<file path="config.mk">
export PLATFORM = ihp-sg13g2
export DESIGN_NAME = uart_cmd_parser_flat
export DESIGN_NICKNAME = d
export VERILOG_FILES = /design/src/rtl/uart_cmd_pkg.sv /design/src/rtl/uart_cmd_if.sv /design/src/rtl/uart_cmd_ack.sv /design/src/rtl/uart_cmd_parser.sv /design/src/flat_wrapper.sv
export SDC_FILE = /design/constraint.sdc
export NUM_CORES = 1
export LEC_CHECK = 0
export BUFFER_PORTS_ARGS = -buffer_cell sg13g2_buf_1
export CAP_MARGIN = 40
export CORE_MARGIN = 20
export CORE_UTILIZATION = 60
export DETAILED_ROUTE_END_ITERATION = 6
export GPL_ROUTABILITY_DRIVEN = 0
export PLACE_DENSITY = 0.81
export SETUP_SLACK_MARGIN = 0.2
export SYNTH_ARGS = -nofsm -noshare
export SYNTH_HDL_FRONTEND = slang
export SYNTH_SLANG_ARGS = --single-unit
</file>
<file path="constraint.sdc">
create_clock -name clk -period 2.75 [get_ports clk]
set_input_delay 0.55 -clock clk [delete_from_list [all_inputs] [get_ports clk]]
set_output_delay 0.55 -clock clk [all_outputs]
set_load 0.1 [all_outputs]
</file>
<file path="src/rtl/uart_cmd_pkg.sv">
// Shared encodings for the UART command parser: FSM states, ASCII constants
// and the acknowledge sequencer state.
package uart_cmd_pkg;

    typedef enum logic [1:0] {
        StIdle    = 2'd0,
        StDigits  = 2'd1,
        StDiscard = 2'd2
    } state_t;

    // Which acknowledge byte is currently presented to the transmitter.
    typedef enum logic {
        AckChar    = 1'b0,
        AckNewline = 1'b1
    } ack_state_t;

    localparam logic [7:0] CH_P  = 8'h50;
    localparam logic [7:0] CH_LF = 8'h0A;
    localparam logic [7:0] CH_CR = 8'h0D;
    localparam logic [7:0] CH_A  = 8'h41;
    localparam logic [7:0] CH_0  = 8'h30;
    localparam logic [7:0] CH_9  = 8'h39;

    function automatic logic is_digit(input logic [7:0] b);
        return (b >= CH_0) && (b <= CH_9);
    endfunction

endpackage

</file>
<file path="src/rtl/uart_cmd_if.sv">
// Byte-stream / command bus between the UART receiver, the parser and the
// UART transmitter. The parser uses the slave modport.
interface uart_cmd_if;
    logic       rx_valid;
    logic [7:0] rx_data;
    logic       cmd_valid;
    logic [7:0] cmd_angle;
    logic [15:0] cmd_pulse;
    logic       cmd_error;
    logic       ack_tx_valid;
    logic [7:0] ack_tx_data;
    logic       ack_tx_ready;

    modport master (
        output rx_valid, rx_data, ack_tx_ready,
        input  cmd_valid, cmd_angle, cmd_pulse, cmd_error, ack_tx_valid, ack_tx_data
    );

    modport slave (
        input  rx_valid, rx_data, ack_tx_ready,
        output cmd_valid, cmd_angle, cmd_pulse, cmd_error, ack_tx_valid, ack_tx_data
    );
endinterface

</file>
<file path="src/rtl/uart_cmd_ack.sv">
// Acknowledge sequencer: on start, presents 'A' then '\n' to the transmitter
// with a valid/ready handshake. A start while busy is ignored.
module uart_cmd_ack
    import uart_cmd_pkg::*;
(
    input  logic       clk,
    input  logic       reset_uart,
    input  logic       start,
    input  logic       ready,
    output logic       valid,
    output logic [7:0] data
);

    ack_state_t state;

    // Load 'A' on start, advance to '\n' then idle as each byte transfers.
    always_ff @(posedge clk or posedge reset_uart) begin
        if (reset_uart) begin
            state <= AckChar;
            valid <= 1'b0;
            data  <= 8'h00;
        end else if (!valid) begin
            if (start) begin
                state <= AckChar;
                valid <= 1'b1;
                data  <= CH_A;
            end
        end else if (ready) begin
            if (state == AckChar) begin
                state <= AckNewline;
                data  <= CH_LF;
            end else begin
                state <= AckChar;
                valid <= 1'b0;
                data  <= 8'h00;
            end
        end
    end

endmodule

</file>
<file path="src/rtl/uart_cmd_parser.sv">
// UART servo command parser: accepts frames "P<1-3 digits>\n", ignores '\r',
// and reports an angle plus the matching servo pulse width in clk cycles.
// Optional acknowledge transmission is enabled by defining UART_CMD_ACK_EN.
module uart_cmd_parser
    import uart_cmd_pkg::*;
#(
    parameter int unsigned MAX_ANGLE      = 180,
    parameter int unsigned PULSE_MIN_CYC  = 27000,
    parameter int unsigned PULSE_STEP_CYC = 150
) (
    input logic        clk,
    input logic        reset_uart,
    uart_cmd_if.slave  bus
);

    localparam logic [9:0]  max_acc   = 10'(MAX_ANGLE);
    localparam logic [15:0] pulse_rst = 16'(PULSE_MIN_CYC);

    state_t      state;
    logic [9:0]  acc;
    logic [1:0]  cnt;
    logic        cmd_valid;
    logic        cmd_error;
    logic [7:0]  cmd_angle;
    logic [15:0] cmd_pulse;

    logic [9:0]  acc_next;
    logic [15:0] pulse_next;

    // acc holds at most two digits when a third arrives, so 10 bits never overflow.
    assign acc_next   = 10'(acc * 10'd10) + {6'd0, bus.rx_data[3:0]};
    assign pulse_next = 16'(PULSE_MIN_CYC + 32'(acc) * PULSE_STEP_CYC);

    // Frame FSM with registered command outputs; strobes last one cycle.
    always_ff @(posedge clk or posedge reset_uart) begin
        if (reset_uart) begin
            state     <= StIdle;
            acc       <= '0;
            cnt       <= '0;
            cmd_valid <= 1'b0;
            cmd_error <= 1'b0;
            cmd_angle <= 8'd0;
            cmd_pulse <= pulse_rst;
        end else begin
            cmd_valid <= 1'b0;
            cmd_error <= 1'b0;
            if (bus.rx_valid && (bus.rx_data != CH_CR)) begin
                case (state)
                    StIdle: begin
                        if (bus.rx_data == CH_P) begin
                            state <= StDigits;
                            acc   <= '0;
                            cnt   <= '0;
                        end else if (bus.rx_data != CH_LF) begin
                            state <= StDiscard;
                        end
                    end
                    StDigits: begin
                        if (is_digit(bus.rx_data)) begin
                            if (cnt == 2'd3) begin
                                state <= StDiscard;
                            end else begin
                                acc <= acc_next;
                                cnt <= cnt + 2'd1;
                            end
                        end else if (bus.rx_data == CH_LF) begin
                            state <= StIdle;
                            if ((cnt != 2'd0) && (acc <= max_acc)) begin
                                cmd_valid <= 1'b1;
                                cmd_angle <= acc[7:0];
                                cmd_pulse <= pulse_next;
                            end else begin
                                cmd_error <= 1'b1;
                            end
                        end else begin
                            state <= StDiscard;
                        end
                    end
                    StDiscard: begin
                        if (bus.rx_data == CH_LF) begin
                            state     <= StIdle;
                            cmd_error <= 1'b1;
                        end
                    end
                    default: state <= StIdle;
                endcase
            end
        end
    end

    assign bus.cmd_valid = cmd_valid;
    assign bus.cmd_error = cmd_error;
    assign bus.cmd_angle = cmd_angle;
    assign bus.cmd_pulse = cmd_pulse;

`ifdef UART_CMD_ACK_EN
    logic       ack_valid;
    logic [7:0] ack_data;

    uart_cmd_ack u_ack (
        .clk        (clk),
        .reset_uart (reset_uart),
        .start      (cmd_valid),
        .ready      (bus.ack_tx_ready),
        .valid      (ack_valid),
        .data       (ack_data)
    );

    assign bus.ack_tx_valid = ack_valid;
    assign bus.ack_tx_data  = ack_data;
`else
    assign bus.ack_tx_valid = 1'b0;
    assign bus.ack_tx_data  = 8'h00;
`endif

endmodule

</file>
<file path="src/flat_wrapper.sv">
// flat-port wrapper written by rule: the top's interface ports become plain ports
module uart_cmd_parser_flat import uart_cmd_pkg::*;
#(
    parameter int unsigned MAX_ANGLE      = 180,
    parameter int unsigned PULSE_MIN_CYC  = 27000,
    parameter int unsigned PULSE_STEP_CYC = 150
)
  (clk, reset_uart, bus_rx_valid, bus_rx_data, bus_ack_tx_ready, bus_cmd_valid, bus_cmd_angle, bus_cmd_pulse, bus_cmd_error, bus_ack_tx_valid, bus_ack_tx_data);
  uart_cmd_if bus_i ();
  input logic clk;
  input logic reset_uart;
  input wire logic [$bits(bus_i.rx_valid)-1:0] bus_rx_valid;
  input wire logic [$bits(bus_i.rx_data)-1:0] bus_rx_data;
  input wire logic [$bits(bus_i.ack_tx_ready)-1:0] bus_ack_tx_ready;
  output wire logic [$bits(bus_i.cmd_valid)-1:0] bus_cmd_valid;
  output wire logic [$bits(bus_i.cmd_angle)-1:0] bus_cmd_angle;
  output wire logic [$bits(bus_i.cmd_pulse)-1:0] bus_cmd_pulse;
  output wire logic [$bits(bus_i.cmd_error)-1:0] bus_cmd_error;
  output wire logic [$bits(bus_i.ack_tx_valid)-1:0] bus_ack_tx_valid;
  output wire logic [$bits(bus_i.ack_tx_data)-1:0] bus_ack_tx_data;
  assign bus_i.rx_valid = bus_rx_valid;
  assign bus_i.rx_data = bus_rx_data;
  assign bus_i.ack_tx_ready = bus_ack_tx_ready;
  assign bus_cmd_valid = bus_i.cmd_valid;
  assign bus_cmd_angle = bus_i.cmd_angle;
  assign bus_cmd_pulse = bus_i.cmd_pulse;
  assign bus_cmd_error = bus_i.cmd_error;
  assign bus_ack_tx_valid = bus_i.ack_tx_valid;
  assign bus_ack_tx_data = bus_i.ack_tx_data;
  uart_cmd_parser #(.MAX_ANGLE(MAX_ANGLE), .PULSE_MIN_CYC(PULSE_MIN_CYC), .PULSE_STEP_CYC(PULSE_STEP_CYC)) u_core (.clk(clk), .reset_uart(reset_uart), .bus(bus_i));
endmodule
</file>
<file path="ihp-sg13g2_excerpts/config.mk">
# From ihp-sg13g2/config.mk (excerpt)
# The design's config.mk overrides what is set with ?=.
export DONT_USE_CELLS += \
sg13g2_lgcp_1 \
sg13g2_sighold \
sg13g2_slgcp_1 \
sg13g2_dfrbp_2
export IO_PLACER_V ?= Metal2
export IO_PLACER_H ?= Metal3
export CORE_MARGIN ?= 17.5
export PLACE_DENSITY ?= 0.65
export MIN_ROUTING_LAYER    ?= Metal2
export MAX_ROUTING_LAYER    ?= Metal5
</file>
<file path="ihp-sg13g2_excerpts/tech.lef">
# From ihp-sg13g2/lef/sg13g2_tech.lef (excerpt)
LAYER Metal2
  TYPE ROUTING ;
  DIRECTION VERTICAL ;
  PITCH 0.48 ;
  WIDTH 0.20 ;
END Metal2
LAYER Metal3
  TYPE ROUTING ;
  DIRECTION HORIZONTAL ;
  PITCH 0.42 ;
  WIDTH 0.20 ;
END Metal3
LAYER Metal4
  TYPE ROUTING ;
  DIRECTION VERTICAL ;
  PITCH 0.48 ;
  WIDTH 0.20 ;
END Metal4
LAYER Metal5
  TYPE ROUTING ;
  DIRECTION HORIZONTAL ;
  PITCH 0.42 ;
  WIDTH 0.20 ;
END Metal5
# From ihp-sg13g2/lef/sg13g2_stdcell.lef (excerpt)
SITE CoreSite
  CLASS CORE ;
  SIZE 0.48 BY 3.78 ;
END CoreSite
</file>
<file path="ihp-sg13g2_excerpts/setRC.tcl">
# From ihp-sg13g2/setRC.tcl (excerpt)
# Resistance in kohm and capacitance in pF, per um of wire. Final timing uses extracted values instead.
set_layer_rc -layer Metal2 -resistance 2.53519E-03 -capacitance 1.69121E-04
set_layer_rc -layer Metal3 -resistance 1.54329E-03 -capacitance 1.82832E-04
set_layer_rc -layer Metal4 -resistance 6.31424E-04 -capacitance 1.66454E-04
set_layer_rc -layer Metal5 -resistance 6.84051E-04 -capacitance 8.57431E-05
set_wire_rc -signal -resistance 2.07259E-03 -capacitance 1.73072E-04
set_wire_rc -clock -resistance 2.48603E-03 -capacitance 1.44812E-04
</file>
<file path="ihp-sg13g2_excerpts/cells.lib">
/* An excerpt, not the whole library; the values are those that the flow read. It holds, for a
   selection of cell families, the type with the most total area after synthesis of the first run.
   Some cells of the worst setup path after synthesis of the first run are included. Some of that
   path's arcs have their delay table, in full. Further tables are examples, with their first few
   index points only. Other cells, attributes and tables are omitted. */
/* ihp-sg13g2/lib/sg13g2_stdcell_typ_1p20V_25C.lib */
library (sg13g2_stdcell_typ_1p20V_25C) {
  delay_model : table_lookup;
  capacitive_load_unit (1,pf);
  leakage_power_unit : "1pW";
  time_unit : "1ns";
  voltage_unit : "1V";
  nom_temperature : 25;
  nom_voltage : 1.2;
  operating_conditions (sg13g2_stdcell_typ_1p20V_25C) {
    process : 1;
    temperature : 25;
    voltage : 1.2;
  }
  lu_table_template (TIMING_DELAY_7x7ds1) {
    variable_1 : input_net_transition;
    variable_2 : total_output_net_capacitance;
  }
  power_lut_template (passive_POWER_7x1ds1) {
    variable_1 : input_transition_time;
  }
  cell (sg13g2_dfrbpq_1) {
    area : 48.9888;
    cell_leakage_power : 510.516;
    pin (Q) {
      direction : "output";
      function : "IQ";
      max_capacitance : 0.3;
      timing () {
        related_pin : "CLK";
        timing_sense : non_unate;
        timing_type : rising_edge;
        cell_rise (TIMING_DELAY_7x7ds1) {
          index_1 ("0.0186, 0.0966, 0.174, 0.3294, 0.6408, 1.263, 2.5074");
          index_2 ("0.001, 0.0234, 0.039, 0.0648, 0.108, 0.18, 0.3");
          values ( \
            "0.156312, 0.221556, 0.264872, 0.336742, 0.456284, 0.655461, 0.98727", \
            "0.193883, 0.259702, 0.303134, 0.374646, 0.494267, 0.693571, 1.02603", \
            "0.219552, 0.28525, 0.328671, 0.400172, 0.519756, 0.718981, 1.05283", \
            "0.258003, 0.323679, 0.367198, 0.438686, 0.558207, 0.75734, 1.0894", \
            "0.313349, 0.378983, 0.422406, 0.494019, 0.613563, 0.812697, 1.14462", \
            "0.389671, 0.455303, 0.498808, 0.570266, 0.689911, 0.889149, 1.22102", \
            "0.492522, 0.55849, 0.601935, 0.673454, 0.793027, 0.992345, 1.32417" \
          );
        }
      }
    }
    pin (CLK) {
      direction : "input";
      capacitance : 0.00276968;
      rise_capacitance : 0.00296935;
      fall_capacitance : 0.00253673;
      internal_power () {
        rise_power (passive_POWER_7x1ds1) {
          index_1 ("0.0186, 0.0966, 0.174");
          values ( \
            "0.0110468, 0.0106605, 0.0106869" \
          );
        }
      }
    }
    pin (D) {
      direction : "input";
      capacitance : 0.00141962;
      rise_capacitance : 0.00140953;
      fall_capacitance : 0.00142972;
    }
    pin (RESET_B) {
      direction : "input";
      capacitance : 0.00508666;
      rise_capacitance : 0.00509659;
      fall_capacitance : 0.00507838;
    }
    ff (IQ,IQN) {
      clear : "RESET_B'";
      clocked_on : "CLK";
      next_state : "D";
    }
  }
  cell (sg13g2_nand2_2) {
    area : 10.8864;
    pin (Y) {
      direction : "output";
      function : "!(A*B)";
      max_capacitance : 0.6;
      timing () {
        related_pin : "B";
        timing_sense : negative_unate;
        timing_type : combinational;
        cell_fall (TIMING_DELAY_7x7ds1) {
          index_1 ("0.0186, 0.0966, 0.174, 0.3294, 0.6408, 1.263, 2.5074");
          index_2 ("0.001, 0.0468, 0.078, 0.1296, 0.216, 0.36, 0.6");
          values ( \
            "0.0335398, 0.133185, 0.199677, 0.309473, 0.493418, 0.799786, 1.31017", \
            "0.0573555, 0.170153, 0.237361, 0.347459, 0.53152, 0.838136, 1.34871", \
            "0.0707263, 0.201703, 0.271956, 0.383336, 0.567648, 0.874229, 1.38559", \
            "0.0874377, 0.253501, 0.332187, 0.450887, 0.638709, 0.946017, 1.45676", \
            "0.109149, 0.33448, 0.431088, 0.567201, 0.771483, 1.08904, 1.60204", \
            "0.141235, 0.454795, 0.580609, 0.752435, 0.993675, 1.34648, 1.8855", \
            "0.190172, 0.620193, 0.797667, 1.02807, 1.33693, 1.76615, 2.37824" \
          );
        }
      }
    }
    pin (A) {
      direction : "input";
      capacitance : 0.00559162;
      rise_capacitance : 0.00568422;
      fall_capacitance : 0.00549903;
    }
    pin (B) {
      direction : "input";
      capacitance : 0.00571313;
      rise_capacitance : 0.00595231;
      fall_capacitance : 0.00547395;
    }
  }
  cell (sg13g2_o21ai_1) {
    area : 9.072;
    cell_leakage_power : 126.64;
    pin (Y) {
      direction : "output";
      function : "!((A1+A2)*B1)";
      max_capacitance : 0.3;
    }
    pin (A1) {
      direction : "input";
      capacitance : 0.00337155;
      rise_capacitance : 0.00346418;
      fall_capacitance : 0.00327892;
    }
    pin (A2) {
      direction : "input";
      capacitance : 0.0033406;
      rise_capacitance : 0.00352754;
      fall_capacitance : 0.00315366;
    }
    pin (B1) {
      direction : "input";
      capacitance : 0.00320963;
      rise_capacitance : 0.00329962;
      fall_capacitance : 0.00311964;
    }
  }
  cell (sg13g2_xnor2_1) {
    area : 14.5152;
    cell_leakage_power : 194.767;
    pin (Y) {
      direction : "output";
      function : "!(A^B)";
      max_capacitance : 0.3;
    }
    pin (A) {
      direction : "input";
      capacitance : 0.00562179;
      rise_capacitance : 0.00565498;
      fall_capacitance : 0.0055886;
    }
    pin (B) {
      direction : "input";
      capacitance : 0.00508831;
      rise_capacitance : 0.00510961;
      fall_capacitance : 0.00506701;
    }
  }
}
</file>
# Yosys cells after proc, flatten, opt, wreduce, memory -nomap -nowiden
# Index checks and enable logic that the tools add are counted.
# W data, S select, Z words.
# word_totals
elab_cells	64
regBits	40
output_inout_bits	35
in_bits	12
# classes
add_sub_neg	3
n_lt_le_gt_ge	3
multipliers	2
n_mux	26
reduce_logical	9
n_bitwise	1
n_eq_ne	13
# op_table
op	count
$mux W10	3
$pmux W10 S2	1
$mux W2	9
$add A15 B16 Y16 const A	1
$ne A8 B4 Y1 const B	2
$mul A10 B7 Y15 const B	1
$add A10 B4 Y10	1
$le A10 B8 Y1 const B	1
$mul A10 B3 Y9 const B	1
$mux W1	10
$reduce_and A5 Y1	2
$eq A8 B4 Y1 const B	1
$eq A8 B7 Y1 const B	1
$ge A8 B6 Y1 const B	1
$le A8 B6 Y1 const B	1
$ne A2 B1 Y1 const B	3
$pmux W2 S3	1
$eq A2 B2 Y1 const B	2
$pmux W2 S2	1
$reduce_and A4 Y1	1
$reduce_bool A2 Y1	2
$logic_and A1 B1 Y1	3
$ne A3 B1 Y1 const B	1
$ne A3 B3 Y1 const B	1
6 further kinds	6

# Logic depth before layout (Yosys ltp)
# Gate-level depths: netlist of the first run.
# depth
depth_word	7
ltp_mapped	16
ltp_nobuf	12

# Worst setup path after synthesis of the first run
# No wires, ideal clock.
# synth_timing
path_type	register to register
start	register u_core.acc[5]
end	register u_core.cmd_pulse[14], in the netlist u_core.bus.cmd_pulse[14]
setup_time_ns	0.128
period_less_slack_ns	2.061
arrival_ns	1.933
stages_incl_launch_ff	15
n_path_buf	2
setup_slack_ns	0.689
required_ns	2.622
path_cell_list	dfrbpq_1 buf_16 o21ai_1 a221oi_1 xor2_1 o21ai_1 nand2_2 xor2_1 or4_1 and2_1 buf_4 a22oi_1 nand3_1 xnor2_1 o21ai_1
# synth_between
elab_chain_len	3
elab_cells_between_ends	5
classes_between	add/sub: 1; mul: 1; order compare: 1; reduce/logical: 2
# synth_rtl
element	line_no	source
start, declared	uart_cmd_parser.sv:20	logic [9:0] acc;
start signal, assigned	uart_cmd_parser.sv:63	acc <= acc_next;
parallel branches: the longest is 3 deep, another holds $add A15 B16 Y16	n/a	
end signal, assigned	uart_cmd_parser.sv:43	cmd_pulse <= pulse_rst;
end signal, assigned	uart_cmd_parser.sv:71	cmd_pulse <= pulse_next;
end, declared	uart_cmd_parser.sv:25	logic [15:0] cmd_pulse;
# Several ways; the timed one is not identified.
# A chain may end at the register's enable or synchronous reset.

# Final worst setup path of the first run
# Same ends and word-level chain as after synthesis.

# Use of the excerpt's cells after synthesis of the first run
# synth_cells_by_type
cell_type	count	area_um2
dfrbpq_1	38	1861.6
o21ai_1	83	753.0
xnor2_1	46	667.7
nand2_2	1	10.9
other types (30)	432	3980.4
total	600	7273.5

# Cell delays on the worst setup path before layout of the first run
# No wires, ideal clock.
# synth_launch
path_type	register to register
launch_clock_arrival_ns	0.0000
# synth_arcs
cell_type	pins	edge_in_out	in_slew_ns	load_pF	arc_delay_ns
dfrbpq_1	CLK -> Q	rise -> rise	0.0000	0.0173	0.1948
buf_16	A -> X	rise -> rise	0.0798	0.0348	0.0923
o21ai_1	A1 -> Y	rise -> fall	0.0254	0.0119	0.0951
a221oi_1	A1 -> Y	fall -> rise	0.0879	0.0103	0.2163
xor2_1	B -> X	rise -> fall	0.1968	0.0227	0.2178
o21ai_1	A1 -> Y	fall -> rise	0.1728	0.0090	0.1746
nand2_2	B -> Y	rise -> fall	0.1363	0.0080	0.0828
xor2_1	B -> X	fall -> fall	0.0487	0.0134	0.1272
or4_1	C -> X	fall -> fall	0.1160	0.0025	0.2030
and2_1	B -> X	fall -> fall	0.0410	0.0036	0.0782
buf_4	A -> X	fall -> fall	0.0247	0.0196	0.0783
a22oi_1	B1 -> Y	fall -> rise	0.0301	0.0031	0.0741
nand3_1	B -> Y	rise -> fall	0.0681	0.0078	0.1125
xnor2_1	A -> Y	fall -> fall	0.0920	0.0032	0.1140
o21ai_1	A2 -> Y	fall -> rise	0.0455	0.0014	0.0715
# synth_capture
arrival_ns	1.9326
required_ns	2.6218
setup_slack_ns	0.6892

==> qor.tcl, run 1 <==
set qor(result_of_the_run) {finished, final reports clean}
set qor(slew_headroom) 0.828
set qor(end_kind) {flop}
set qor(combinational_cell_fraction_of_total_power) 0.175
set qor(share_of_post_route_cells_with_drive_strength_above_1) 0.0377
set qor(critical_path.cell_chain) {buf_1 -> nand2_1 -> a21oi_1 -> mux2_1 -> nand2b_1 -> xor2_1 -> xor2_1 -> or4_1 -> and2_1 -> a22oi_1 -> nand3_1 -> xnor2_1 -> o21ai_1}
set qor(fin_hold_ws_ps) 283
set qor(drv.max_cap_violation_count) 0
set qor(timing.critical_path.arrival_ps) 2500
set qor(routed_wire_length_per_instance_um) 22.6
set qor(io_pins) 47
set qor(dp.final_hpwl_mm) 12.0
set qor(fin_nets) 675
set qor(power_switching_share) 0.225
set qor(groute.usage.overall) 0.0912
set qor(finalHoldViolations) 0
set qor(synth.distinct_cells) 34
set qor(detail_route.wirelength.metal2_mm) 7.29
set qor(via_per_inst) 6.49
set qor(netlist_top_cells_area) {sg13g2_dfrbpq_1, sg13g2_o21ai_1, sg13g2_xnor2_1}
set qor(postLayoutCoreUtil) 0.661
set qor(antenna_found_initial) 0
set qor(initial_utilization) 0.625
set qor(cp-start-kind) {flop}
set qor(grt_setup_unrepaired) {true}
set qor(drt.antenna.violating_nets) 0
set qor(finalWorstPathRequiredPeriod_ps) 2400
set qor(worst_ir_drop_vdd_mv) 2.82
set qor(ys.warnings.count) 1
set qor(crit_family) {simple AND/OR/NAND/NOR gates}
set qor(path_common_cell) {sg13g2_xor2_1}
set qor(cts_num_sinks) 38
set qor(placeableCoreArea_um2) 11600
set qor(grt_max_degree) 9
set qor(cts.htree.levels) 3
set qor(power.share.sequential) 0.616
set qor(finalWirelength_mm) 15.0
set qor(synth_seq_cells) 38
set qor(hold_path_class) {flop to flop}
set qor(synth_top_area_cell) {sg13g2_dfrbpq_1}
set qor(yosys.cell_count.top_type) {sg13g2_o21ai_1}
set qor(via_count) 4303
set qor(ys_dominant_reg_cell) {sg13g2_dfrbpq_1}
set qor(fp.dieArea_um2) 22500
set qor(clock_network_power_share) 0.209
set qor(critPathRequiredTime_ps) 2850
set qor(power.density_cell_area_nw_per_um2) 156
set qor(antennaDiodeCount) 0
set qor(timing.setup.tns_ps) 0
set qor(worst_skew_pair.late_latency_ps) 220
set qor(wl_metal4_mm) 1.12
set qor(slew_violations) 0
set qor(p_leak_nw) 273
set qor(drc_errors) 0
set qor(report.final.setup_viol) 0
set qor(die_width_um) 150
set qor(buffer_ports.inserted) 35
set qor(fillerInstances) 666
set qor(measured_slew_at_the_worst_slew_check_pin_ps) 431
set qor(clock_tree_root_buffer_cell) {sg13g2_buf_4}
set qor(buffer_and_inverter_count_on_the_worst_path) 1
set qor(synth_largest_type_area_fraction) 0.256
set qor(layout_skew_ps) 8.68
set qor(net-switching-power_mw) 0.270
set qor(detailroute.wirelength.metal3_mm) 6.57
set qor(drv_fanout) 0
set qor(placement_rows) 28
set qor(drt_iter0_drc) 310
set qor(netlist_area_before_placement_um2) 7270
set qor(critPathMaxFanout) 8
set qor(slowest_stage) {sg13g2_dfrbpq_1}
set qor(die_h_um) 150
set qor(cts_tree) {built}
set qor(tap_cells) 0
set qor(cp_slowest_stage_delay_ps) 280
set qor(synthesis.instances) 600
set qor(synth_top_cells_by_count) {sg13g2_o21ai_1, sg13g2_nand2_1, sg13g2_a21oi_1}
set qor(cts_made_buffers) 9
set qor(ctsLongestPathBuffers) 2
set qor(fin_crit_sh) 0.874
set qor(area_growth_syn_to_layout_pct) 5.71
set qor(internal-power_mw) 0.929
set qor(grt_first_pass_wirelength_mm) 24.1
set qor(achievable-frequency_ghz) 0.416
set qor(overflow) 0
set qor(cts.clk_slew.worst_paths_ps) 40
set qor(syn-mean-instance-area_um2) 12.1
set qor(drt-pass1-iter-count) 4
set qor(timing_worst_setup_path_type) {flop to flop}
set qor(grt_pass1_vias) 3949
set qor(synth_sequential_area_ratio) 0.256
## final cells by class
| type | count | area (um2) | share of cell area |
|---|---|---|---|
| clock buffers | 9 | 131 | 0.0170 |
| clock inverters | 2 | 10.9 | 0.00142 |
| inverters | 27 | 149 | 0.0193 |
| multi-input cells | 474 | 4700 | 0.611 |
| flip-flops and latches | 38 | 1860 | 0.242 |
| tie cells | 10 | 72.6 | 0.00944 |
| repair buffers | 103 | 767 | 0.0998 |
## power groups by stage
stage | Clock, mW | Sequential, mW | Combinational (mW)
2_1_floorplan | 0 | 0.745 | 0.177
3_3_place_gp | 0 | 0.746 | 0.196
3_5_place_dp | 0 | 0.747 | 0.202
4_1_cts | 0.257 | 0.738 | 0.203
5_1_grt | 0.282 | 0.738 | 0.228
6_report | 0.251 | 0.738 | 0.210
## cell families (layout without fill, tap and decap cells)
family	after synthesis	in the layout	share of synthesized area
simple gates	234	234	0.274
compound gates	167	167	0.223
buf+inv	87	141	0.0985
xor+xnor	69	69	0.138
flops	38	38	0.256
mux	4	4	0.00998
other cells	1	10	0.000998
## final timing paths
| path | startpoint | end | slack [ps] | depth (start not counted) |
|---|---|---|---|---|
| min in group asynchronous | reset_uart | u_core.bus.cmd_error$_DFF_PP0_ | 600 | 2 |
| max | u_core.acc[5]$_DFFE_PP0P_ | u_core.bus.cmd_pulse[14]$_DFFE_PP1P_ | 350 | 13 |
| max in group asynchronous | reset_uart | u_core.bus.cmd_pulse[10]$_DFFE_PP0P_ | 1460 | 5 |
| min | u_core.bus.cmd_angle[7]$_DFFE_PP0P_ | u_core.bus.cmd_angle[7]$_DFFE_PP0P_ | 280 | 2 |
| min reg2reg | u_core.bus.cmd_angle[7]$_DFFE_PP0P_ | u_core.bus.cmd_angle[7]$_DFFE_PP0P_ | 280 | 2 |
| max reg2reg | u_core.acc[5]$_DFFE_PP0P_ | u_core.bus.cmd_pulse[14]$_DFFE_PP1P_ | 350 | 13 |
## through the flow
step	power (mW)	setup slack, ps	cell area (um2)	cells
2_1_floorplan	0.922	689	7340	609
3_3_place_gp	0.942	412	7470	644
3_5_place_dp	0.949	353	7470	644
4_1_cts	1.20	348	7620	655
5_1_grt	1.25	170	7690	663
6_report	1.20	345	7690	663
## cells in the final DEF, fill, tap and decap left out
cell	synthesis	final
sg13g2_a22oi_1	11	11
sg13g2_a21o_1	9	9
sg13g2_or4_1	3	3
sg13g2_xor2_1	23	23
sg13g2_nand3b_1	3	3
sg13g2_inv_2	1	1
sg13g2_mux2_1	4	4
sg13g2_nor2b_1	6	6
sg13g2_or3_1	4	4
sg13g2_nor2_1	48	47
sg13g2_tielo	1	10
sg13g2_o21ai_1	83	83
sg13g2_buf_4	3	9
sg13g2_dfrbpq_1	38	38
sg13g2_nand3_1	24	24
sg13g2_and2_1	17	17
sg13g2_nand4_1	9	9
sg13g2_nor3_1	17	17
sg13g2_and4_1	1	1
sg13g2_buf_1	40	92
sg13g2_nor4_1	2	2
sg13g2_or2_1	3	3
sg13g2_buf_2	13	11
sg13g2_xnor2_1	46	46
sg13g2_and3_1	6	6
sg13g2_nor2_2	1	2
sg13g2_a21oi_1	54	53
sg13g2_inv_1	26	28
sg13g2_nand2_2	1	1
sg13g2_nand2_1	75	75
sg13g2_a21oi_2	0	1
sg13g2_a221oi_1	10	10
sg13g2_nand2b_1	14	14
## timing repair
item,in CTS,in global routing
endpoints found under the hold margin,0,0
setup endpoints to repair,0,3
setup buffers,0,8
gates resized for setup,0,4
hold buffers,0,0
## sequential cells by signal, indices dropped and copies added (netlist names)
register / cells
u_core.cnt: 2
u_core.bus.cmd_angle: 8
u_core.acc: 10
u_core.bus.cmd_valid: 1
u_core.state: 2
u_core.bus.cmd_pulse: 14
u_core.bus.cmd_error: 1
## layer usage
| metal | up-vias | global-route usage | part of all wire |
|---|---|---|---|
| Metal3 | 219 | 0.138 | 0.44 |
| Metal4 | 2 | 0.00312 | 0.074 |
| Metal1 | 2162 | - | - |
| Metal5 | - | 0 | 0.0022 |
| Metal2 | 1920 | 0.235 | 0.49 |
## worst register-to-register path, stage by stage (launching register included)
cell and delay [ps]:
sg13g2_dfrbpq_1 280, sg13g2_buf_1 200, sg13g2_nand2_1 130, sg13g2_a21oi_1 140, sg13g2_mux2_1 200, sg13g2_nand2b_1 50, sg13g2_xor2_1 260, sg13g2_xor2_1 200
sg13g2_or4_1 220, sg13g2_and2_1 140, sg13g2_a22oi_1 120, sg13g2_nand3_1 130, sg13g2_xnor2_1 120, sg13g2_o21ai_1 80
(Power assumes the default switching activity.)
==> run 2: changes to the inputs <==
--- a/config.mk
+++ b/config.mk
@@ -15,4 +15,5 @@
 export SETUP_SLACK_MARGIN = 0.2
 export SYNTH_ARGS = -nofsm -noshare
 export SYNTH_HDL_FRONTEND = slang
+export SYNTH_HIERARCHICAL = 1
 export SYNTH_SLANG_ARGS = --single-unit
==> run 2 against run 1 <==
Against the previous run: sequential power increased by 6.4%; clock skew fell by 5.5 ps; wire length decreased by 4.1%; cell count down 2.0%; setup slack worse by 34 ps; flip-flop and latch count stayed put; critical endpoint is now u_core/bus.cmd_pulse[14]$_DFFE_PP1P_.
==> qor.tcl, run 2 <==
set qor(final_cell_area_um2) 7640 ;# -0.68%
set qor(wl_metal4_um) 883 ;# -21%
set qor(buffer_ports.inserted) 35 ;# unchanged
set qor(fin_hold_ws_ps) 282 ;# -1.34 ps
set qor(via_count) 4129 ;# -4.0%
set qor(synthesis.instances) 587 ;# -2.2%
set qor(drt-pass1-iter-count) 5 ;# +1
set qor(post_cts_hold_buffer_count) 0 ;# unchanged
set qor(io_pins) 47 ;# unchanged
set qor(finalHoldViolations) 0 ;# unchanged
set qor(measured_slew_at_the_worst_slew_check_pin_ps) 427 ;# -3.73 ps
set qor(postLayoutCoreUtil) 0.662 ;# +0.00126
set qor(synth_top_cells_by_count) {sg13g2_o21ai_1, sg13g2_nand2_1, sg13g2_xnor2_1}
set qor(final_critical_path_setup_slack_ps) 311 ;# -34.5 ps
set qor(die_h_um) 149 ;# -0.45%
set qor(cts_tree) {built}
set qor(critical_path.cell_chain) {buf_2 -> xnor2_1 -> xnor2_1 -> buf_2 -> xnor2_1 -> xnor2_1 -> buf_2 -> xnor2_1 -> nand3b_1 -> a21oi_1 -> o21ai_1 -> mux2_1 -> xnor2_1 -> and3_1 -> a221oi_1}
set qor(via_per_inst) 6.35 ;# -2.1%
set qor(layout_commonest_cell) {sg13g2_buf_1}
set qor(ys.warnings.count) 4 ;# +3
set qor(result_of_the_run) {finished, final reports clean}
set qor(timing.critical_path.arrival_ps) 2520 ;# +20 ps
set qor(detailed_place.area_um2) 7370 ;# -1.4%
set qor(placement_rows) 28 ;# unchanged
set qor(share_of_post_route_cells_with_drive_strength_above_1) 0.0369 ;# -0.000784
set qor(critPathRequiredTime_ps) 2830 ;# -20 ps
set qor(flop_to_flop_setup_slack_ps) 310 ;# -30 ps
set qor(path_common_cell) {sg13g2_xnor2_1}
set qor(critPathMaxFanout) 7 ;# -1
set qor(timing.rr.end) {u_core/bus.cmd_pulse[14]$_DFFE_PP1P_}
set qor(drv_fanout) 0 ;# unchanged
set qor(worst_ir_drop_vdd_mv) 2.94 ;# +4.5%
set qor(finalWorstPathRequiredPeriod_ps) 2440 ;# +34.5 ps
set qor(initial_utilization) 0.623 ;# -0.00220
set qor(tap_cells) 0 ;# unchanged
set qor(synth_top_area_cell) {sg13g2_dfrbpq_1}
set qor(detailroute.wirelength.metal3_mm) 6.04 ;# -8.1%
set qor(netlist_area_before_placement_um2) 7190 ;# -1.2%
set qor(drv.max_cap_violation_count) 0 ;# unchanged
set qor(hold-path-cell-count) 2 ;# unchanged
set qor(area.sequential_um2) 1860 ;# unchanged
set qor(cts.clk_slew.worst_paths_ps) 40 ;# about the same
set qor(overflow) 0 ;# unchanged
set qor(grt_max_degree) 9 ;# unchanged
set qor(cp_slowest_stage_delay_ps) 260 ;# -20 ps
set qor(grt_first_pass_wirelength_mm) 22.9 ;# -5.2%
set qor(internal-power_mw) 1.13 ;# +22%
set qor(dr.max_layer_used) {Metal5}
set qor(timing_worst_setup_path_type) {flop to flop}
set qor(clock_network_power_share) 0.151 ;# -0.058
set qor(yosys.cell_count.top_type) {sg13g2_o21ai_1}
set qor(drt_iter0_drc) 286 ;# -7.7%
set qor(fillerInstances) 616 ;# -7.5%
set qor(reg.largest.list) {u_core/bus.cmd_pulse: 14 flops, u_core/acc: 10 flops, u_core/bus.cmd_angle: 8 flops}
set qor(power.total_mw) 1.67 ;# +39%
set qor(power.density_cell_area_nw_per_um2) 218 ;# +40%
set qor(end_kind) {flop}
set qor(drc_errors) 0 ;# unchanged
set qor(dp.cells) 625 ;# -3.0%
set qor(ff2ff_path_depth) 15 ;# +2
set qor(r2r_start) {u_core/acc[6]$_DFFE_PP0P_}
set qor(report.final.setup_viol) 0 ;# unchanged
set qor(area_growth_syn_to_layout_pct) 6.29
set qor(slew_headroom) 0.830 ;# +0.00149
set qor(antennaDiodeCount) 0 ;# unchanged
set qor(layoutNonFillerInstCount) 650 ;# -2.0%
set qor(synth.distinct_cells) 32 ;# -5.9%
set qor(fin_nets) 662 ;# -1.9%
set qor(grt_pass1_vias) 3828 ;# -3.1%
set qor(post-place-ws_ps) 330 ;# -22.4 ps
set qor(multi_input_area_um2) 4610 ;# -1.8%
set qor(synth_largest_type_area_fraction) 0.259 ;# +0.00316
set qor(die_width_um) 149 ;# -0.45%
set qor(combinational_cell_fraction_of_total_power) 0.378 ;# +0.203
set qor(timing.setup.tns_ps) 0 ;# unchanged
set qor(cts.htree.levels) 3 ;# unchanged
set qor(slowest_stage) {sg13g2_dfrbpq_1}
set qor(finalWirelength_mm) 14.4 ;# -4.1%
set qor(netlist_top_cells_area) {sg13g2_dfrbpq_1, sg13g2_xnor2_1, sg13g2_o21ai_1}
set qor(hold_path_end) {u_core/bus.cmd_pulse[11]$_DFFE_PP1P_}
set qor(final_cell_mix) {sg13g2_buf_1, sg13g2_o21ai_1, sg13g2_nand2_1}
set qor(largest_register_ffs) 14 ;# unchanged
set qor(cts_num_sinks) 38 ;# unchanged
set qor(power.share.sequential) 0.471 ;# -0.145
set qor(clock_tree_root_buffer_cell) {sg13g2_buf_4}
set qor(cts_made_buffers) 9 ;# unchanged
set qor(placeableCoreArea_um2) 11500 ;# -0.87%
set qor(power_switching_share) 0.320 ;# +0.0952
set qor(dp.final_hpwl_mm) 11.3 ;# -5.3%
set qor(detail_route.wirelength.metal2_mm) 7.46 ;# +2.3%
set qor(grt_setup_unrepaired) {false}
set qor(ctsLongestPathBuffers) 2 ;# unchanged
set qor(syn-mean-instance-area_um2) 12.2 ;# +0.97%
set qor(net-switching-power_mw) 0.534 ;# +98%
set qor(synth_seq_cells) 38 ;# unchanged
set qor(p_leak_nw) 274 ;# +0.16%
set qor(routed_wire_length_per_instance_um) 22.1 ;# -2.2%
set qor(top_register) {u_core/bus.cmd_pulse}
set qor(hold_path_class) {flop to flop}
set qor(fin_crit_sh) 0.887 ;# +0.0125
set qor(drt.antenna.violating_nets) 0 ;# unchanged
set qor(groute.usage.overall) 0.0875 ;# -0.00367
set qor(worstHoldStart) {u_core/bus.cmd_pulse[11]$_DFFE_PP1P_}
set qor(layout_skew_ps) 3.18 ;# -5.50 ps
set qor(fp.dieArea_um2) 22300 ;# -0.90%
set qor(ys_dominant_reg_cell) {sg13g2_dfrbpq_1}
set qor(antenna_found_initial) 0 ;# unchanged
set qor(synth_sequential_area_ratio) 0.259 ;# +0.00316
set qor(worst_skew_pair.late_latency_ps) 220 ;# about the same
set qor(slew_violations) 0 ;# unchanged
set qor(cp-start-kind) {flop}
set qor(achievable-frequency_ghz) 0.410 ;# -1.4%
## run 2: changes by cell type after synthesis, moves of 5 or more
| cell | before | now |
|---|---|---|
| sg13g2_a21oi_1 | 54 | 37 |
| sg13g2_xnor2_1 | 46 | 58 |
| sg13g2_and2_1 | 17 | 7 |
| sg13g2_nand3_1 | 24 | 16 |
| sg13g2_buf_1 | 40 | 47 |
| sg13g2_nor2b_1 | 6 | 12 |
| sg13g2_nor4_1 | 2 | 8 |
| sg13g2_o21ai_1 | 83 | 89 |
| sg13g2_mux2_1 | 4 | 9 |
## run 2: power groups by stage
stage	registers, mW	logic (mW)	clock network, mW
global placement	0.792	0.581	0
finish	0.785	0.631	0.252
detailed placement	0.793	0.598	0
CTS	0.783	0.601	0.260
global route	0.786	0.687	0.283
floorplan	0.775	0.540	0
## run 2: worst max-delay path by stage
stage / startpoint / to
floorplan: u_core/acc[4]$_DFFE_PP0P_ / u_core/bus.cmd_pulse[14]$_DFFE_PP1P_
global placement: u_core/acc[7]$_DFFE_PP0P_ / u_core/bus.cmd_pulse[14]$_DFFE_PP1P_
detailed placement: u_core/acc[7]$_DFFE_PP0P_ / u_core/bus.cmd_pulse[14]$_DFFE_PP1P_
CTS: u_core/acc[7]$_DFFE_PP0P_ / u_core/bus.cmd_pulse[14]$_DFFE_PP1P_
global route: u_core/acc[6]$_DFFE_PP0P_ / u_core/bus.cmd_pulse[14]$_DFFE_PP1P_
finish: u_core/acc[6]$_DFFE_PP0P_ / u_core/bus.cmd_pulse[14]$_DFFE_PP1P_
## run 2: per-layer routing
| metal | track usage | vias up |
|---|---|---|
| Metal1 | - | 2108 |
| Metal3 | 0.129 | 168 |
| Metal5 | 0 | - |
| Metal4 | 0.00231 | 2 |
| Metal2 | 0.232 | 1851 |
## run 2: cell type report
type,instances,area share
multi-input combinational,456,0.604
sequential,38,0.244
timing repair buffer,106,0.103
inverter,29,0.0209
clock buffer,9,0.0171
tie,10,0.00950
clock inverter,2,0.00143
## run 2: what timing repair did
| action | CTS | global route |
|---|---|---|
| resized for setup | 0 | 7 |
| setup buffers | 0 | 14 |
| setup endpoints to repair | 0 | 5 |
| hold endpoints to repair | 0 | 0 |
## run 2: cell families (layout without fill, tap and decap cells)
group / count (synthesis) / in the layout / share of synthesized area
simple gates: 217 / 217 / 0.255
compound gates: 153 / 153 / 0.208
buf+inv: 92 / 146 / 0.0982
xor+xnor: 77 / 77 / 0.156
flops: 38 / 38 / 0.259
mux: 9 / 9 / 0.0227
other cells: 1 / 10 / 0.00101
## run 2: critical path: cells and delay by family, from the launching register on
kind | cells | cell delay (ps)
xor gates and xnor gates | 6 | 850
buffers and inverters | 3 | 410
DFF | 1 | 260
and+or+nand+nor | 2 | 290
muxes | 1 | 140
AOI/OAI and AO/OA | 3 | 340
==> run 3: changes to the inputs <==
--- a/config.mk
+++ b/config.mk
@@ -5,13 +5,13 @@
 export SDC_FILE = /design/constraint.sdc
 export NUM_CORES = 1
 export LEC_CHECK = 0
-export BUFFER_PORTS_ARGS = -buffer_cell sg13g2_buf_1
 export CAP_MARGIN = 40
 export CORE_MARGIN = 20
-export CORE_UTILIZATION = 60
+export CORE_UTILIZATION = 50
 export DETAILED_ROUTE_END_ITERATION = 6
+export DONT_BUFFER_PORTS = 1
 export GPL_ROUTABILITY_DRIVEN = 0
-export PLACE_DENSITY = 0.81
+export PLACE_DENSITY = 0.66
 export SETUP_SLACK_MARGIN = 0.2
 export SYNTH_ARGS = -nofsm -noshare
 export SYNTH_HDL_FRONTEND = slang
==> run 3 against run 2 <==
Against the previous run: combinational power down 1%; cell count down 5.1%; critical path type unchanged; core utilization down 13 points; maximum frequency up 2.0%; via count down 4.0%; setup slack better by 49 ps; sequential share of layout area up 0.76 points.
==> qor.tcl, run 3 (same netlist as run 2, synthesis figures left out) <==
set qor(fin_hold_ws_ps) 285 ;# +3.54 ps
set qor(antennaDiodeCount) 0 ;# unchanged
set qor(wl_metal4_um) 450 ;# -49%
set qor(via_per_inst) 6.43 ;# +1.2%
set qor(hold_path_end) {u_core/bus.cmd_pulse[8]$_DFFE_PP1P_}
set qor(die_h_um) 160 ;# +7.0%
set qor(crit_family) {compound AO/OA/AOI/OAI gates}
set qor(timing.rr.end) {u_core/bus.cmd_pulse[14]$_DFFE_PP1P_}
set qor(overflow) 0 ;# unchanged
set qor(via_count) 3965 ;# -4.0%
set qor(detailroute.wirelength.metal3_mm) 6.40 ;# +5.9%
set qor(r2r_start) {u_core/acc[4]$_DFFE_PP0P_}
set qor(io_pins) 47 ;# unchanged
set qor(fin_crit_sh) 0.869 ;# -0.0177
set qor(result_of_the_run) {finished, final reports clean}
set qor(end_kind) {flop}
set qor(top_register) {u_core/bus.cmd_pulse}
set qor(hold_path_class) {flop to flop}
set qor(cts_tree) {built}
set qor(layout_skew_ps) 14.0 ;# +10.8 ps
set qor(slew_violations) 0 ;# unchanged
set qor(cts.htree.levels) 3 ;# unchanged
set qor(cp-start-kind) {flop}
set qor(layout_commonest_cell) {sg13g2_o21ai_1}
set qor(fp.dieArea_um2) 25600 ;# +14%
set qor(share_of_post_route_cells_with_drive_strength_above_1) 0.0405 ;# +0.00360
set qor(critical_path.cell_chain) {buf_1 -> buf_2 -> nand3b_1 -> o21ai_1 -> o21ai_1 -> xor2_1 -> buf_1 -> nor4_1 -> o21ai_1 -> a21oi_1 -> o21ai_1 -> xnor2_1 -> and3_1 -> a221oi_1}
set qor(power.total_mw) 1.68 ;# +0.47%
set qor(detail_route.wirelength.metal2_mm) 7.65 ;# +2.6%
set qor(cts.clk_slew.worst_paths_ps) 50 ;# about the same
set qor(drt-pass1-iter-count) 4 ;# -1
set qor(reg.largest.list) {u_core/bus.cmd_pulse: 14 flops, u_core/acc: 10 flops, u_core/bus.cmd_angle: 8 flops}
set qor(hold-path-cell-count) 2 ;# unchanged
set qor(detailed_place.area_um2) 7200 ;# -2.4%
set qor(drt_iter0_drc) 235 ;# -18%
set qor(cts_made_buffers) 9 ;# unchanged
set qor(largest_register_ffs) 14 ;# unchanged
set qor(initial_utilization) 0.513 ;# -0.110
set qor(cts_num_sinks) 38 ;# unchanged
set qor(die_width_um) 160 ;# +7.0%
set qor(buffer_ports.inserted) 0 ;# -100%
set qor(critPathRequiredTime_ps) 2830 ;# about the same
set qor(power.density_cell_area_nw_per_um2) 226 ;# +3.4%
set qor(antenna_found_initial) 0 ;# unchanged
set qor(groute.usage.overall) 0.0775 ;# -0.0101
set qor(fin_nets) 629 ;# -5.0%
set qor(ff2ff_path_depth) 14 ;# -1
set qor(placement_rows) 31 ;# +11%
set qor(grt_pass1_vias) 3835 ;# +0.18%
set qor(cp_slowest_stage_delay_ps) 240 ;# -20 ps
set qor(grt_max_degree) 9 ;# unchanged
set qor(slowest_stage) {sg13g2_dfrbpq_1}
set qor(worst_skew_pair.late_latency_ps) 230 ;# about the same
set qor(drt.antenna.violating_nets) 0 ;# unchanged
set qor(final_cell_area_um2) 7420 ;# -2.8%
set qor(finalWirelength_mm) 14.5 ;# +0.79%
set qor(tap_cells) 0 ;# unchanged
set qor(critPathMaxFanout) 8 ;# +1
set qor(area_growth_syn_to_layout_pct) 3.28
set qor(path_common_cell) {sg13g2_o21ai_1}
set qor(achievable-frequency_ghz) 0.418 ;# +2.0%
set qor(routed_wire_length_per_instance_um) 23.5 ;# +6.2%
set qor(ctsLongestPathBuffers) 2 ;# unchanged
set qor(drv_fanout) 0 ;# unchanged
set qor(worst_ir_drop_vdd_mv) 3.84 ;# +30%
set qor(report.final.setup_viol) 0 ;# unchanged
set qor(measured_slew_at_the_worst_slew_check_pin_ps) 472 ;# +44.2 ps
set qor(timing_worst_setup_path_type) {flop to flop}
set qor(postLayoutCoreUtil) 0.530 ;# -0.132
set qor(finalHoldViolations) 0 ;# unchanged
set qor(drv.max_cap_violation_count) 0 ;# unchanged
set qor(fillerInstances) 851 ;# +38%
set qor(worstHoldStart) {u_core/bus.cmd_pulse[8]$_DFFE_PP1P_}
set qor(final_cell_mix) {sg13g2_o21ai_1, sg13g2_nand2_1, sg13g2_buf_1}
set qor(p_leak_nw) 434 ;# +59%
set qor(slew_headroom) 0.812 ;# -0.0176
set qor(buffer_and_inverter_count_on_the_worst_path) 3 ;# unchanged
set qor(timing.critical_path.arrival_ps) 2470 ;# -50 ps
set qor(timing.setup.tns_ps) 0 ;# unchanged
set qor(finalWorstPathRequiredPeriod_ps) 2390 ;# -48.6 ps
set qor(placeableCoreArea_um2) 14000 ;# +21%
set qor(post_cts_hold_buffer_count) 0 ;# unchanged
set qor(dp.final_hpwl_mm) 11.4 ;# +0.42%
set qor(flop_to_flop_setup_slack_ps) 360 ;# +50 ps
set qor(clock_tree_root_buffer_cell) {sg13g2_buf_4}
set qor(drc_errors) 0 ;# unchanged
set qor(grt_first_pass_wirelength_mm) 23.8 ;# +3.9%
set qor(grt_setup_unrepaired) {false}
-- run 3: changes by cell type in the layout (fill, tap and decap cells not counted) --
cell	before	now
sg13g2_inv_1	30	31
sg13g2_buf_8	0	1
sg13g2_nor3_2	1	2
sg13g2_buf_2	10	8
sg13g2_nand2_1	72	73
sg13g2_a21oi_2	0	1
sg13g2_buf_1	96	64
sg13g2_a21oi_1	37	36
sg13g2_nand2_2	2	1
sg13g2_dfrbpq_1	38	36
sg13g2_nor3_1	13	12
sg13g2_dfrbpq_2	0	2
sg13g2_inv_2	1	0
-- run 3: where the power goes --
group / internal [mW] / switching, mW
Sequential: 0.762 / 0.0205
Clock: 0.123 / 0.146
Combinational: 0.244 / 0.379
Total: 1.13 / 0.546
-- run 3: worst max-delay path by stage --
stage,cells past startpoint,slack [ps],start,end
floorplan,14,710,u_core/acc[4]$_DFFE_PP0P_,u_core/bus.cmd_pulse[14]$_DFFE_PP1P_
CTS,13,310,u_core/acc[6]$_DFFE_PP0P_,u_core/bus.cmd_pulse[14]$_DFFE_PP1P_
detailed placement,13,330,u_core/acc[6]$_DFFE_PP0P_,u_core/bus.cmd_pulse[14]$_DFFE_PP1P_
global placement,13,410,u_core/acc[7]$_DFFE_PP0P_,u_core/bus.cmd_pulse[14]$_DFFE_PP1P_
finish,14,360,u_core/acc[4]$_DFFE_PP0P_,u_core/bus.cmd_pulse[14]$_DFFE_PP1P_
global route,14,170,u_core/acc[4]$_DFFE_PP0P_,u_core/bus.cmd_pulse[14]$_DFFE_PP1P_
-- run 3: layout make-up --
cell class              instances  area (um2)  share of cell area
multi-input cells             456        4620               0.623
inverters                      29         158              0.0213
clock buffers                   9         131              0.0176
tie cells                      10        72.6             0.00978
repair buffers                 73         561              0.0756
flip-flops and latches         38        1870               0.251
clock inverters                 2        10.9             0.00147
-- run 3: repair_timing --
| action | 4_1_cts | 5_1_grt |
|---|---|---|
| endpoints found under the setup margin | 0 | 4 |
| resized for setup | 0 | 7 |
| setup buffers | 0 | 8 |
-- run 3: layer usage --
metal,share of wire,vias to the layer above,GRT usage
Metal1,-,2040,-
Metal2,0.53,1819,0.199
Metal3,0.44,106,0.120
Metal4,0.031,0,0
Metal5,0,-,0
-- run 3: metrics by stage --
stage,setup slack (ps),instances
6_report,359,617
5_1_grt,173,617
4_1_cts,310,609
3_5_place_dp,335,598
3_3_place_gp,408,597
2_1_floorplan,713,596
-- run 3: worst register-to-register path, stage by stage, from the launching register on --
cell and delay, ps:
sg13g2_dfrbpq_1 240, sg13g2_buf_1 180, sg13g2_buf_2 160, sg13g2_nand3b_1 190, sg13g2_o21ai_1 160, sg13g2_o21ai_1 110, sg13g2_xor2_1 140, sg13g2_buf_1 160
sg13g2_nor4_1 220, sg13g2_o21ai_1 100, sg13g2_a21oi_1 90, sg13g2_o21ai_1 100, sg13g2_xnor2_1 130, sg13g2_and3_1 120, sg13g2_a221oi_1 150
